===== config.mk =====
export PLATFORM = asap7
export DESIGN_NAME = bcd_digit_serial_ctrl
export DESIGN_NICKNAME = d
export VERILOG_FILES = /design/src/rtl/bcd_digit_serial_ctrl.sv
export SDC_FILE = /design/constraint.sdc
export NUM_CORES = 1
export LEC_CHECK = 0
export BUFFER_PORTS_ARGS = -buffer_cell BUFx2_ASAP7_75t_R
export CAP_MARGIN = 10
export CELL_PAD_IN_SITES_DETAIL_PLACEMENT = 1
export CELL_PAD_IN_SITES_GLOBAL_PLACEMENT = 1
export CORE_MARGIN = 1
export CORE_UTILIZATION = 44
export CORNER = BC
export CTS_BUF_LIST = BUFx4_ASAP7_75t_R BUFx8_ASAP7_75t_R
export DETAILED_ROUTE_END_ITERATION = 16
export PLACE_DENSITY = 0.95
export RECOVER_POWER = 25
export SETUP_SLACK_MARGIN = 5.0
export SLEW_MARGIN = 20
export SYNTH_ARGS = -nofsm -noshare
export SYNTH_HDL_FRONTEND = slang
export SYNTH_SLANG_ARGS = --single-unit

===== constraint.sdc =====
# times in ps, capacitances in fF
create_clock -name clk -period 270 [get_ports clk]
set_input_delay 0 -clock clk [delete_from_list [all_inputs] [get_ports clk]]
set_output_delay 0 -clock clk [all_outputs]
set_load 1 [all_outputs]

===== src/rtl/bcd_digit_serial_ctrl.sv =====
// Sequencer for a shared single-digit BCD increment cell: walks an NDIG-digit
// stored value LSD first, applying +1 and stopping as soon as the carry dies.
module bcd_digit_serial_ctrl #(
  parameter int unsigned NDIG = 4
) (
  input  logic                clk,
  input  logic                rst,
  input  logic                start,
  input  logic                load,
  input  logic [4*NDIG-1:0]   load_val,
  output logic [4*NDIG-1:0]   value,
  output logic                busy,
  output logic                done,
  output logic                overflow,
  output logic [3:0]          cell_a,
  output logic                cell_c,
  input  logic [3:0]          cell_b,
  input  logic                cell_d
);

  localparam int unsigned VW   = 4 * NDIG;
  localparam int unsigned IDXW = (NDIG > 1) ? $clog2(NDIG) : 1;

  localparam logic [1:0] ST_IDLE = 2'd0;
  localparam logic [1:0] ST_RUN  = 2'd1;
  localparam logic [1:0] ST_DONE = 2'd2;

  logic [1:0]      state_q, state_d;
  logic [VW-1:0]   value_q, value_d;
  logic [IDXW-1:0] idx_q, idx_d;
  logic            carry_q, carry_d;
  logic            ovf_q, ovf_d;
  logic            last_digit;

  assign last_digit = (idx_q == IDXW'(NDIG - 1));

  // Next-state and datapath update
  always_comb begin
    state_d = state_q;
    value_d = value_q;
    idx_d   = idx_q;
    carry_d = carry_q;
    ovf_d   = ovf_q;
    case (state_q)
      ST_IDLE: begin
        if (load) begin
          value_d = load_val;
          ovf_d   = 1'b0;
        end else if (start) begin
          idx_d   = '0;
          carry_d = 1'b1;
          ovf_d   = 1'b0;
          state_d = ST_RUN;
        end
      end
      ST_RUN: begin
        for (int unsigned i = 0; i < NDIG; i++) begin
          if (idx_q == IDXW'(i)) value_d[4*i +: 4] = cell_b;
        end
        carry_d = cell_d;
        if (!cell_d || last_digit) begin
          ovf_d   = cell_d & last_digit;
          state_d = ST_DONE;
        end else begin
          idx_d = idx_q + IDXW'(1);
        end
      end
      ST_DONE: state_d = ST_IDLE;
      default: state_d = ST_IDLE;
    endcase
  end

  // Cell operands: selected digit and running carry, zero outside RUN
  always_comb begin
    cell_a = 4'd0;
    cell_c = 1'b0;
    if (state_q == ST_RUN) begin
      for (int unsigned i = 0; i < NDIG; i++) begin
        if (idx_q == IDXW'(i)) cell_a = value_q[4*i +: 4];
      end
      cell_c = carry_q;
    end
  end

  always_ff @(posedge clk) begin
    if (rst) begin
      state_q <= ST_IDLE;
      value_q <= '0;
      idx_q   <= '0;
      carry_q <= 1'b0;
      ovf_q   <= 1'b0;
    end else begin
      state_q <= state_d;
      value_q <= value_d;
      idx_q   <= idx_d;
      carry_q <= carry_d;
      ovf_q   <= ovf_d;
    end
  end

  assign value    = value_q;
  assign overflow = ovf_q;
  assign busy     = (state_q == ST_RUN);
  assign done     = (state_q == ST_DONE);

endmodule


# ---- Yosys cells after proc, flatten, opt, wreduce, memory -nomap -nowiden
# Cells that the tools add are included.
dict set report totals {
  regBits 22
  inputBits 25
  output_inout_bits 24
  elab_cells 65
}
dict set report op_classes {
  addsub 1
  eq_ne 15
  mux 27
  bitwise 1
  n_reduce_logical 13
}
# operator count
set ops {}
lappend ops {{4-bit 2-to-1 mux} 9}
lappend ops {{16-bit one-hot mux with 2 select lines} 1}
lappend ops {{3-bit AND reduction} 7}
lappend ops {{16-bit 2-to-1 mux} 1}
lappend ops {{2-bit 2-to-1 mux} 6}
lappend ops {{2-bit by 1-bit != test with 1-bit output, second input constant} 5}
lappend ops {{2-bit != test, second input constant} 4}
lappend ops {{2-bit one-hot mux with 2 select lines} 2}
lappend ops {{2-bit equality test, second input constant} 3}
lappend ops {{1-bit 2-to-1 mux} 6}
lappend ops {{2-bit by 1-bit equality test with 1-bit output, second input constant} 2}
lappend ops {{2-bit zero test} 2}
lappend ops {{1-bit one-hot mux with 2 select lines} 2}
lappend ops {{4-bit AND reduction} 1}
lappend ops {{3-bit != test, second input constant} 1}
lappend ops {{2-bit by 1-bit adder with 2-bit output, second input constant} 1}
lappend ops {{2-bit nonzero test} 1}
lappend ops {{1-bit AND} 1}
lappend ops {{1-bit zero test} 1}
lappend ops {{1-bit logical OR} 1}

# ---- Longest topological paths before layout
# Gate-level depths: netlist of run 1.
dict set report logic_depth {
  ltp_word 6
  ltp_mapped 6
  depth_no_buf 5
}

# ---- Least setup slack after synthesis of run 1
# No wires, ideal clock.
dict set report synth_path {
  path_kind {register to register}
  start {reg state_q[1]}
  end {reg value_q[0], in the netlist value[0]}
  setup_time_ps 10.1
  arrival_ps 142.5
  t_required_ps 259.9
  path_slack_ps 117.4
  stages_incl_launch_ff 6
  path_buffers 1
  period_less_slack_ps 152.6
  cell_sequence {DFFHQNx1 -> BUFx6f -> NAND3x1 -> OA31x2 -> NAND2x1 -> OA211x2}
}
dict set report synth_via {
  elab_chain_cells 3
}
# item line
set synth_lines {}
lappend synth_lines {{from (decl)} 28} ;# logic [1:0] state_q, state_d;
lappend synth_lines {{from (signal assigned)} 93} ;# state_q <= state_d;
lappend synth_lines {{2-bit by 1-bit equality test with 1-bit output or 2-bit zero test (tied branches)} 44} ;# case (state_q)
lappend synth_lines {{2-bit by 1-bit != test with 1-bit output (no source line) (tied with other cells)} n/a}
lappend synth_lines {{3-bit AND reduction (no source line)} n/a}
lappend synth_lines {{to (signal assigned)} 94} ;# value_q <= value_d;
lappend synth_lines {{to (decl)} 29} ;# logic [VW-1:0] value_q, value_d;
# Parallel ways exist; a longest one is shown, timed or not.
# A chain may end at the register's enable or synchronous reset.

# ---- Final worst setup path of run 1
dict set report layout_path {
  start {reg state_q[0]}
  end {out cell_a[2]}
}
dict set report layout_via {
  elab_chain_cells 2
}
# item line
set layout_lines {}
lappend layout_lines {{2-bit by 1-bit equality test with 1-bit output} 77} ;# if (state_q == ST_RUN) begin
lappend layout_lines {{4-bit 2-to-1 mux} 77}
lappend layout_lines {{to (decl)} 15} ;# output logic [3:0] cell_a,
# Every way passes these cells.

==> results of run 1 <==
[report_power, final]
part | switching, mW | internal, mW
Combinational | 0.0496 | 0.0577
Sequential | 0.0150 | 0.139
Clock | 0.0365 | 0.0269
Total | 0.101 | 0.224
[metal layers]
layer / up-vias / GRT usage [%] / share of wire [%]
M1: 705 / - / -
M6: 0 / 0 / 0
M4: 29 / 2.50 / 9.1
M5: 0 / 3.46 / 5.5
M3: 85 / 17.1 / 50
M7: - / 0 / 0
M2: 895 / 15.9 / 35
[worst max-delay path, delay by kind of cell (launching register included)]
kind,cells,cell delay (ps)
buffers and inverters,2,38
DFF,1,72
and+or+nand+nor,2,42
AOI/OAI and AO/OA,1,25
[placed cells by master (no fill, tap or decap), types with 3 or more instances in the layout]
cell type	count
OA211x2	12
AO21x1	11
BUFx4	3
AND3x1	7
AND2x2	5
AOI211x1	8
NAND2x2	3
AO221x1	4
NOR2x1	6
BUFx2	68
NAND2x1	18
AND4x1	9
OR3x1	5
INVx1	28
DFFHQNx1	22
[state kept, by name, summed over array words and instances (netlist names)]
register and cells:
state_q 2, value 16, idx_q 2, carry_q 1
overflow 1
[layout make-up]
class / count / area share [%]
Clock buffer: 3 / 1.16
Inverter: 31 / 5.34
Multi-Input combinational cell: 105 / 44.4
Sequential cell: 22 / 24.2
Tap cell: 50 / 5.50
Timing Repair Buffer: 70 / 19.4
[path summary, 6_finish.rpt]
| kind | cells past startpoint | startpoint | to | slack, ps |
|---|---|---|---|---|
| hold reg to reg | 1 | value[9]$_SDFFE_PP0P_ | value[9]$_SDFFE_PP0P_ | 43 |
| setup reg to reg | 5 | state_q[0]$_SDFFE_PP0P_ | overflow$_SDFFE_PP0P_ | 79 |
| setup / recovery | 5 | state_q[0]$_SDFFE_PP0P_ | cell_a[2] | 51 |
| hold / removal | 4 | cell_d | carry_q$_SDFFE_PP0P_ | 1 |
[cells by family after synthesis]
kind of cell           synth area share, %
buffers and inverters                 11.6
DFF                                   31.2
AOI/OAI and AO/OA                     29.2
and+or+nand+nor                       28.0
[repair_timing]
| action | in CTS | in global routing |
|---|---|---|
| setup buffers | 0 | 0 |
| endpoints found under the hold margin | 21 | 0 |
| hold buffers | 20 | 0 |
==> summary.md, run 1 <==
| Metric | Value |
|---|---|
| Status | `finished, final reports clean` |
| CP max stage delay | `72 ps` |
| Share of the synthesized area in the top cell type | `31.2%` |
| Fmax | `4560 MHz` |
| Place WS | `77.3 ps` |
| Starting DRT DRC Count | `62` |
| Synthesis Warnings | `1` |
| Syn Area/Cell | `0.123 sq um` |
| Worst setup margin | `50.9 ps` |
| Commonest cells post-synth | `INVx1, DFFHQNx1, NAND2x1, OA211x2, AO21x1` |
| Total gr overflow | `0` |
| Initial Util | `44.8%` |
| # fillers | `355` |
| M3 wire len | `249 microns` |
| Share of post-route cells with drive strength above 1 | `46.8%` |
| RD Place Congestion | `0.504` |
| Tcrit/Tclk final | `81.1%` |
| TritonCTS sink count | `22` |
| Layout Area Growth over Synthesis | `28.8%` |
| Clock Latency Late Sink | `39 ps` |
| Setup violators final | `0` |
| DR pass1 iterations | `3` |
| First-pass GRT wire length | `794 microns` |
| TritonCTS clock tree | `built` |
| H-tree depth | `1` |
| Die Y | `8.84 microns` |
| Crit path arrival time | `219 ps` |
| DP Cell Count | `258` |
| Port bufs | `48` |
| CP cell instances | `INVx3 -> NAND2x2 -> AO221x1 -> NOR2x1 -> BUFx2` |
| Crit Path Max Fanout | `15` |
| Unique cell type count in the Yosys netlist | `33` |
| Synth Cell Area | `20.6 sq um` |
| CTS buffer count | `3` |
| Sequential fraction of the synthesis area | `31.2%` |
| Asr flop ratio synth | `0%` |
| Crit. End Element | `primary output` |
| Most frequent cell after synthesis | `INVx1` |
| # DRC | `0` |
| Via count | `1714` |
| # IOs | `49` |
| Final non-filler cell area | `26.5 sq um` |
| WP data required | `270 ps` |
| Routed WL | `495 microns` |
| CTS max path bufs | `2` |
| GRT Overall Usage | `8.08%` |
| Core box area | `45.9 sq um` |
| RSZ-0062 raised after global routing | `false` |
| Largest net degree at the start of global routing | `16` |
| Least-Margin Pin Slew | `82.0 ps` |
| Non-Filler Instances | `281` |
| Setup crit start kind | `flop` |
| Top cells by area, synth | `DFFHQNx1, NAND2x1, AOI211x1` |
| Area occupied by multi-input gates | `11.8 sq um` |
| Setup total negative slack | `0 ps` |
| Clk root buf | `BUFx4` |
| Max-cap violation count | `0` |
| Worst min path class | `in -> reg` |
| Gates resized, CTS repair | `0` |
| # nets final | `258` |
| Total power | `325 uW` |
| Number of global-route vias before repair | `1824` |
| Hold WS | `1.30 ps` |
| Fin. max-slew vios | `0` |
| Max IR drop VDD | `2710 uV` |
| Post-DP Area | `24.7 sq um` |
| P_leak | `14.9 nW` |
| Hold Vio Cnt, Final | `0` |
| Post-synthesis cell count | `168` |
| Worst path slowest cell | `DFFHQNx1` |
| Minimum clock period | `219 ps` |
| Die ar. | `78.1 sq um` |
| Clock-pin slew on the worst setup and hold paths | `18 ps` |
| Clk_skew | `1.91 ps` |
| Mapped Nets | `193` |
| Synthesized flop and latch total | `22` |
| Worst relative slew slack | `74.4%` |
| Antenna-violating nets left | `0` |
| M4 wire length | `45 microns` |
| DR vias/cell | `6.10` |
| # rows | `25` |
| Die W | `8.84 microns` |
| Final Util | `57.7%` |
| Dpl hpwl | `377 microns` |
| M2 WL | `172 microns` |
| Most common flop cell mapped by yosys | `DFFHQNx1` |
| Synth area leader | `DFFHQNx1` |
| Diode count | `0` |
| Routed len/inst | `1.76 microns` |
| Storage cell area | `6.42 sq um` |
| CP Class | `reg -> out` |
| PwrDens | `12300 mW/mm^2` |
Note: power is estimated with default switching activity, not from simulation.
==> run 2, diff against run 1 <==
--- a/config.mk
+++ b/config.mk
@@ -10,11 +10,11 @@
 export CELL_PAD_IN_SITES_DETAIL_PLACEMENT = 1
 export CELL_PAD_IN_SITES_GLOBAL_PLACEMENT = 1
 export CORE_MARGIN = 1
-export CORE_UTILIZATION = 44
+export CORE_UTILIZATION = 37
 export CORNER = BC
 export CTS_BUF_LIST = BUFx4_ASAP7_75t_R BUFx8_ASAP7_75t_R
 export DETAILED_ROUTE_END_ITERATION = 16
-export PLACE_DENSITY = 0.95
+export PLACE_DENSITY = 0.92
 export RECOVER_POWER = 25
 export SETUP_SLACK_MARGIN = 5.0
 export SLEW_MARGIN = 20
==> constraint.sdc (replaced) <==
# times in ps, capacitances in fF
create_clock -name clk -period 190 [get_ports clk]
set_input_delay 0 -clock clk [delete_from_list [all_inputs] [get_ports clk]]
set_output_delay 0 -clock clk [all_outputs]
set_load 1 [all_outputs]
==> run 2 against run 1 <==
- critical path depth unchanged
- final cell count up 5.3%
- via count up 4.2%
- cell area up 4.3%
- largest power group unchanged
==> summary.md, run 2 (synthesis gave the netlist of run 1 again) <==
| Metric | Value |
|---|---|
| RD Place Congestion | `0.504 (about the same)` |
| Worst path slowest cell | `DFFHQNx2` |
| Commonest non-fill, non-tap cell in the layout | `BUFx2` |
| Storage cell area | `6.47 sq um (+0.91%)` |
| Layout Area Growth over Synthesis | `34.3%` |
| GRT Overall Usage | `7.17% (-0.91 points)` |
| Initial Util | `38.2% (-6.7 points)` |
| M2 WL | `176 microns (+2.3%)` |
| Hold WS | `1.66 ps (+0.358 ps)` |
| Status | `finished, final reports clean` |
| Crit Path Max Fanout | `15 (unchanged)` |
| Hold Vio Cnt, Final | `0 (unchanged)` |
| Via count | `1786 (+4.2%)` |
| # rows | `27 (+8.0%)` |
| M4 wire length | `45 microns (unchanged)` |
| Fin. max-slew vios | `0 (unchanged)` |
| CP Class | `reg -> out` |
| P_leak | `16.5 nW (+11%)` |
| Clk root buf | `BUFx4` |
| Crit. End Element | `primary output` |
| Max-cap violation count | `0 (unchanged)` |
| # DRC | `0 (unchanged)` |
| Highest-count cells in the layout ignoring fill and taps | `BUFx2, INVx1, NAND2x1, DFFHQNx1` |
| Crit path arrival time | `178 ps (-41 ps)` |
| Setup total negative slack | `0 ps (unchanged)` |
| # IOs | `49 (unchanged)` |
| H-tree depth | `1 (unchanged)` |
| DR vias/cell | `6.03 (-1.1%)` |
| Routed len/inst | `1.71 microns (-2.8%)` |
| Largest register FFs | `16 (unchanged)` |
| Die W | `9.46 microns (+7.0%)` |
| CTS buffer count | `3 (unchanged)` |
| Routed WL | `507 microns (+2.4%)` |
| Fmax | `5610 MHz` |
| # nets final | `268 (+3.9%)` |
| TritonCTS clock tree | `built` |
| Area occupied by multi-input gates | `11.8 sq um (unchanged)` |
| Setup violators final | `0 (unchanged)` |
| Clock-pin slew on the worst setup and hold paths | `18 ps (about the same)` |
| Place WS | `16.3 ps (-61.1 ps)` |
| Diode count | `0 (unchanged)` |
| Max IR drop VDD | `4040 uV (+49%)` |
| Worst setup margin | `11.7 ps (-39.2 ps)` |
| Die Y | `9.46 microns (+7.0%)` |
| DR pass1 iterations | `4 (+1)` |
| First-pass GRT wire length | `815 microns (+2.6%)` |
| Number of global-route vias before repair | `1858 (+1.9%)` |
| Clock Latency Late Sink | `40 ps (about the same)` |
| Worst min path class | `in -> reg` |
| Starting DRT DRC Count | `32 (-48%)` |
| RSZ-0062 raised after global routing | `false` |
| Least-Margin Pin Slew | `55.8 ps (-26.2 ps)` |
| WP data required | `190 ps (-80 ps)` |
| Total gr overflow | `0 (unchanged)` |
| Share of post-route cells with drive strength above 1 | `50.8% (+4.1 points)` |
| Dpl hpwl | `400 microns (+6.2%)` |
| Port bufs | `48 (unchanged)` |
| Antenna-violating nets left | `0 (unchanged)` |
| PwrDens | `17200 mW/mm^2 (+41%)` |
| Minimum clock period | `178 ps` |
| CP cell instances | `INVx4 -> NAND2x2 -> AO221x1 -> AOI21x1 -> BUFx2` |
| M3 wire len | `261 microns (+4.8%)` |
| Setup crit start kind | `flop` |
| CP max stage delay | `49 ps (-23 ps)` |
| Clk_skew | `1.42 ps (-0.495 ps)` |
| Core box area | `53.9 sq um (+17%)` |
| Die ar. | `89.5 sq um (+14%)` |
| Tcrit/Tclk final | `93.8%` |
| # fillers | `404 (+14%)` |
| TritonCTS sink count | `22 (unchanged)` |
| Worst relative slew slack | `82.6% (+8.2 points)` |
| Largest net degree at the start of global routing | `16 (unchanged)` |
| CTS max path bufs | `2 (unchanged)` |
==> run 2: changes by cell type in the layout (fill, tap and decap cells not counted), sizes merged <==
cell  delta
BUF     +10
INV      +1
==> run 2: final cells by class <==
type / instances / area share, %
clock inverter: 1 / 0.264
timing repair buffer: 80 / 21.7
multi-input combinational: 105 / 42.6
sequential: 22 / 23.4
tap: 54 / 5.70
clock buffer: 3 / 1.11
inverter: 31 / 5.17
==> run 2: metrics by stage <==
step,cell area (sq um),utilization [%],total power [mW],cells
finish,27.6,51.3,0.476,296
global route,27.6,51.3,0.489,296
CTS,27.6,51.1,0.476,295
detailed placement,25.4,47.1,0.372,268
global placement,25.4,47.1,0.370,268
floorplan,20.6,-,0.329,168
==> run 2: repair_timing <==
action / in CTS / in global routing
resized for setup: 5 / 0
endpoints found under the hold margin: 21 / 0
setup buffers: 4 / 1
hold buffers: 20 / 0
setup endpoints to repair: 4 / 2
==> run 2: final timing paths <==
check	depth (start not counted)	slack (ps)	startpoint	endpoint
setup / recovery	5	12	state_q[0]$_SDFFE_PP0P_	cell_a[3]
hold / removal	4	2	cell_d	carry_q$_SDFFE_PP0P_
setup reg to reg	6	20	state_q[0]$_SDFFE_PP0P_	value[8]$_SDFFE_PP0P_
hold reg to reg	1	44	value[9]$_SDFFE_PP0P_	value[9]$_SDFFE_PP0P_
==> run 2: routing by layer <==
metal | global-route usage (%) | vias up | part of all wire (%)
M2 | 13.9 | 936 | 35
M4 | 2.64 | 30 | 8.9
M5 | 2.27 | 0 | 4.7
M1 | - | 726 | -
M6 | 0 | 0 | 0
M3 | 15.8 | 94 | 51
M7 | 0 | - | 0
==> run 2: critical path, delay by kind of cell (launching register included) <==
kind | cells | cell delay, ps
AOI/OAI and AO/OA | 2 | 39
buffers and inverters | 2 | 29
DFF | 1 | 49
and+or+nand+nor | 1 | 20
==> run 2: power breakdown <==
group | switching [mW] | leakage, nW | internal (mW) | total, mW
clock network | 0.0579 | 0.277 | 0.0410 | 0.0988
registers | 0.0169 | 3.72 | 0.198 | 0.214
logic | 0.0766 | 12.5 | 0.0859 | 0.163
==> run 3, diff against run 2 <==
--- a/config.mk
+++ b/config.mk
@@ -10,11 +10,11 @@
 export CELL_PAD_IN_SITES_DETAIL_PLACEMENT = 1
 export CELL_PAD_IN_SITES_GLOBAL_PLACEMENT = 1
 export CORE_MARGIN = 1
-export CORE_UTILIZATION = 37
+export CORE_UTILIZATION = 44
 export CORNER = BC
 export CTS_BUF_LIST = BUFx4_ASAP7_75t_R BUFx8_ASAP7_75t_R
 export DETAILED_ROUTE_END_ITERATION = 16
-export PLACE_DENSITY = 0.92
+export PLACE_DENSITY = 0.95
 export RECOVER_POWER = 25
 export SETUP_SLACK_MARGIN = 5.0
 export SLEW_MARGIN = 20
==> constraint.sdc (replaced) <==
# times in ps, capacitances in fF
create_clock -name clk -period 213 [get_ports clk]
set_input_delay 10.65 -clock clk [delete_from_list [all_inputs] [get_ports clk]]
set_output_delay 10.65 -clock clk [all_outputs]
set_load 1 [all_outputs]
==> run 3 against run 2 <==
- combinational power decreased by 17%
- hold slack improved by 0.38 ps
- via count is 6.3% lower
- critical path depth shrank 1
- wire length shrank 6.5%
- sequential power down 9.8%
- sequential share of layout area increased by 1.4 points
- die area shrank 13%
- critical path type unchanged
- largest power group unchanged
==> summary.md, run 3 (synthesis gave the netlist of run 1 again) <==
| Metric | Value |
|---|---|
| Status | `finished, final reports clean` |
| Highest-count cells in the layout ignoring fill and taps | `BUFx2, INVx1, NAND2x1, DFFHQNx1, OA211x2` |
| Total gr overflow | `0 (unchanged)` |
| Crit. End Element | `primary output` |
| Initial Util | `44.8% (+6.7 points)` |
| Non-Filler Instances | `270 (-8.8%)` |
| Via count | `1674 (-6.3%)` |
| GRT Overall Usage | `7.28% (+0.11 points)` |
| Crit Path Max Fanout | `15 (unchanged)` |
| DR vias/cell | `6.20 (+2.8%)` |
| Fmax | `5010 MHz` |
| # nets final | `247 (-7.8%)` |
| Core box area | `45.9 sq um (-15%)` |
| Final Util | `56.7% (+5.5 points)` |
| Dpl hpwl | `367 microns (-8.2%)` |
| First-pass GRT wire length | `722 microns (-11%)` |
| Crit path max-delay family | `flip-flops` |
| # IOs | `49 (unchanged)` |
| Final non-filler cell area | `26.1 sq um (-5.7%)` |
| Clock-pin slew on the worst setup and hold paths | `17 ps (about the same)` |
| Die ar. | `78.1 sq um (-13%)` |
| Largest register FFs | `16 (unchanged)` |
| Worst R2R Path Depth | `5 (-1)` |
| Clock Latency Late Sink | `39 ps (about the same)` |
| Worst Setup SP | `state_q[1]$_SDFFE_PP0P_` |
| TritonCTS clock tree | `built` |
| Starting DRT DRC Count | `56 (+75%)` |
| TritonCTS sink count | `22 (unchanged)` |
| RD Place Congestion | `0.500 (-0.69%)` |
| Setup violators final | `0 (unchanged)` |
| Least-Margin Pin Slew | `57.3 ps (+1.47 ps)` |
| Diode count | `0 (unchanged)` |
| Routed len/inst | `1.76 microns (+2.5%)` |
| Commonest non-fill, non-tap cell in the layout | `BUFx2` |
| Launching point of the worst reg2reg path | `state_q[0]$_SDFFE_PP0P_` |
| # DRC | `0 (unchanged)` |
| Max IR drop VDD | `3740 uV (-7.6%)` |
| Routed WL | `474 microns (-6.5%)` |
| Worst path slowest cell | `DFFHQNx2` |
| Hold Vio Cnt, Final | `0 (unchanged)` |
| R2r setup slk | `39 ps (+20 ps)` |
| Clk root buf | `BUFx4` |
| CTS buffer count | `3 (unchanged)` |
| Minimum clock period | `200 ps` |
| H-tree depth | `1 (unchanged)` |
| P_leak | `15.8 nW (-4.4%)` |
| Setup total negative slack | `0 ps (unchanged)` |
| Largest net degree at the start of global routing | `18 (+2)` |
| DR pass1 iterations | `4 (unchanged)` |
| CP bufs+invs | `1 (-1)` |
| CP max stage delay | `64 ps (+15 ps)` |
| Die W | `8.84 microns (-6.5%)` |
| WP data required | `202 ps (+12 ps)` |
| CP Class | `reg -> out` |
| Clk_skew | `1.81 ps (+0.396 ps)` |
| Worst min path class | `in -> reg` |
| Layout Area Growth over Synthesis | `26.6%` |
| Fin. max-slew vios | `0 (unchanged)` |
| Share of post-route cells with drive strength above 1 | `45.9% (-4.9 points)` |
| Number of global-route vias before repair | `1675 (-9.8%)` |
| Critical path depth | `4 (-1)` |
| Die Y | `8.84 microns (-6.5%)` |
| Total power | `406 uW (-15%)` |
| Setup crit start kind | `flop` |
| DP Cell Count | `259 (-3.4%)` |
| PwrDens | `15600 mW/mm^2 (-9.4%)` |
| R2R Path End | `value[15]$_SDFFE_PP0P_` |
| CTS max path bufs | `2 (unchanged)` |
| CP cell instances | `NAND2x2 -> AO221x1 -> NOR2x1 -> BUFx2` |
| Crit path arrival time | `189 ps (+11 ps)` |
| End of the critical path | `cell_a[2]` |
| RSZ-0062 raised after global routing | `false` |
| Max-cap violation count | `0 (unchanged)` |
| Tcrit/Tclk final | `93.8%` |
| Antenna-violating nets left | `0 (unchanged)` |
| # rows | `25 (-7.4%)` |
| Port bufs | `48 (unchanged)` |
| Post-DP Area | `24.9 sq um (-2.0%)` |
| Worst relative slew slack | `82.1% (-0.46 points)` |
==> run 3: changes by cell type in the layout (fill, tap and decap cells not counted) <==
cell / delta
BUFx2: -19
BUFx3: -5
BUFx6f: +3
INVx4: -1
==> run 3: tightest hold or removal path: stages <==
cell and delay (ps):
BUFx2 14, OA21x2 17, OA21x2 11
==> run 3: per-stage QoR <==
step	setup slack [ps]	hold slack, ps
floorplan	60.4	20.3
global placement	37.4	34.7
detailed placement	34.9	35.7
CTS	8.10	1.46
global route	6.95	2.08
finish	13.3	2.04
==> run 3: how the worst min path moves through the flow <==
stage	from	endpoint	slack, ps	depth (start not counted)
2_1_floorplan	rst	idx_q[0]$_SDFFE_PP0P_	20	2
3_3_place_gp	rst	value[8]$_SDFFE_PP0P_	35	2
3_5_place_dp	rst	value[6]$_SDFFE_PP0P_	36	2
4_1_cts	cell_d	carry_q$_SDFFE_PP0P_	1	3
5_1_grt	load_val[15]	value[15]$_SDFFE_PP0P_	2	3
6_report	cell_d	carry_q$_SDFFE_PP0P_	2	3
==> run 3: layer usage <==
metal,global-route usage [%],vias up,share of wire (%),routed length (microns)
M5,2.57,0,4.4,21
M7,0,-,0,0
M3,15.6,110,51,240
M6,0,0,0,0
M2,14.7,853,36,169
M4,2.24,28,8.9,42
M1,-,683,-,-
==> run 3: where the power goes <==
group / internal [mW] / switching, mW
combinational: 0.0705 / 0.0643
sequential: 0.177 / 0.0163
clock: 0.0341 / 0.0443
==> run 3: what timing repair did <==
action / in CTS / in global routing
gates resized for setup: 3 / 1
endpoints found under the hold margin: 10 / 0
setup endpoints to repair: 4 / 4
setup buffers: 0 / 7
hold buffers: 1 / 0
==> run 3: cell type report <==
class,count,area [sq um]
clock buffer,3,0.306
fill,356,19.9
inverter,31,1.41
multi-input combinational,105,11.8
sequential,22,6.47
tap,50,1.46
timing repair buffer,59,4.62
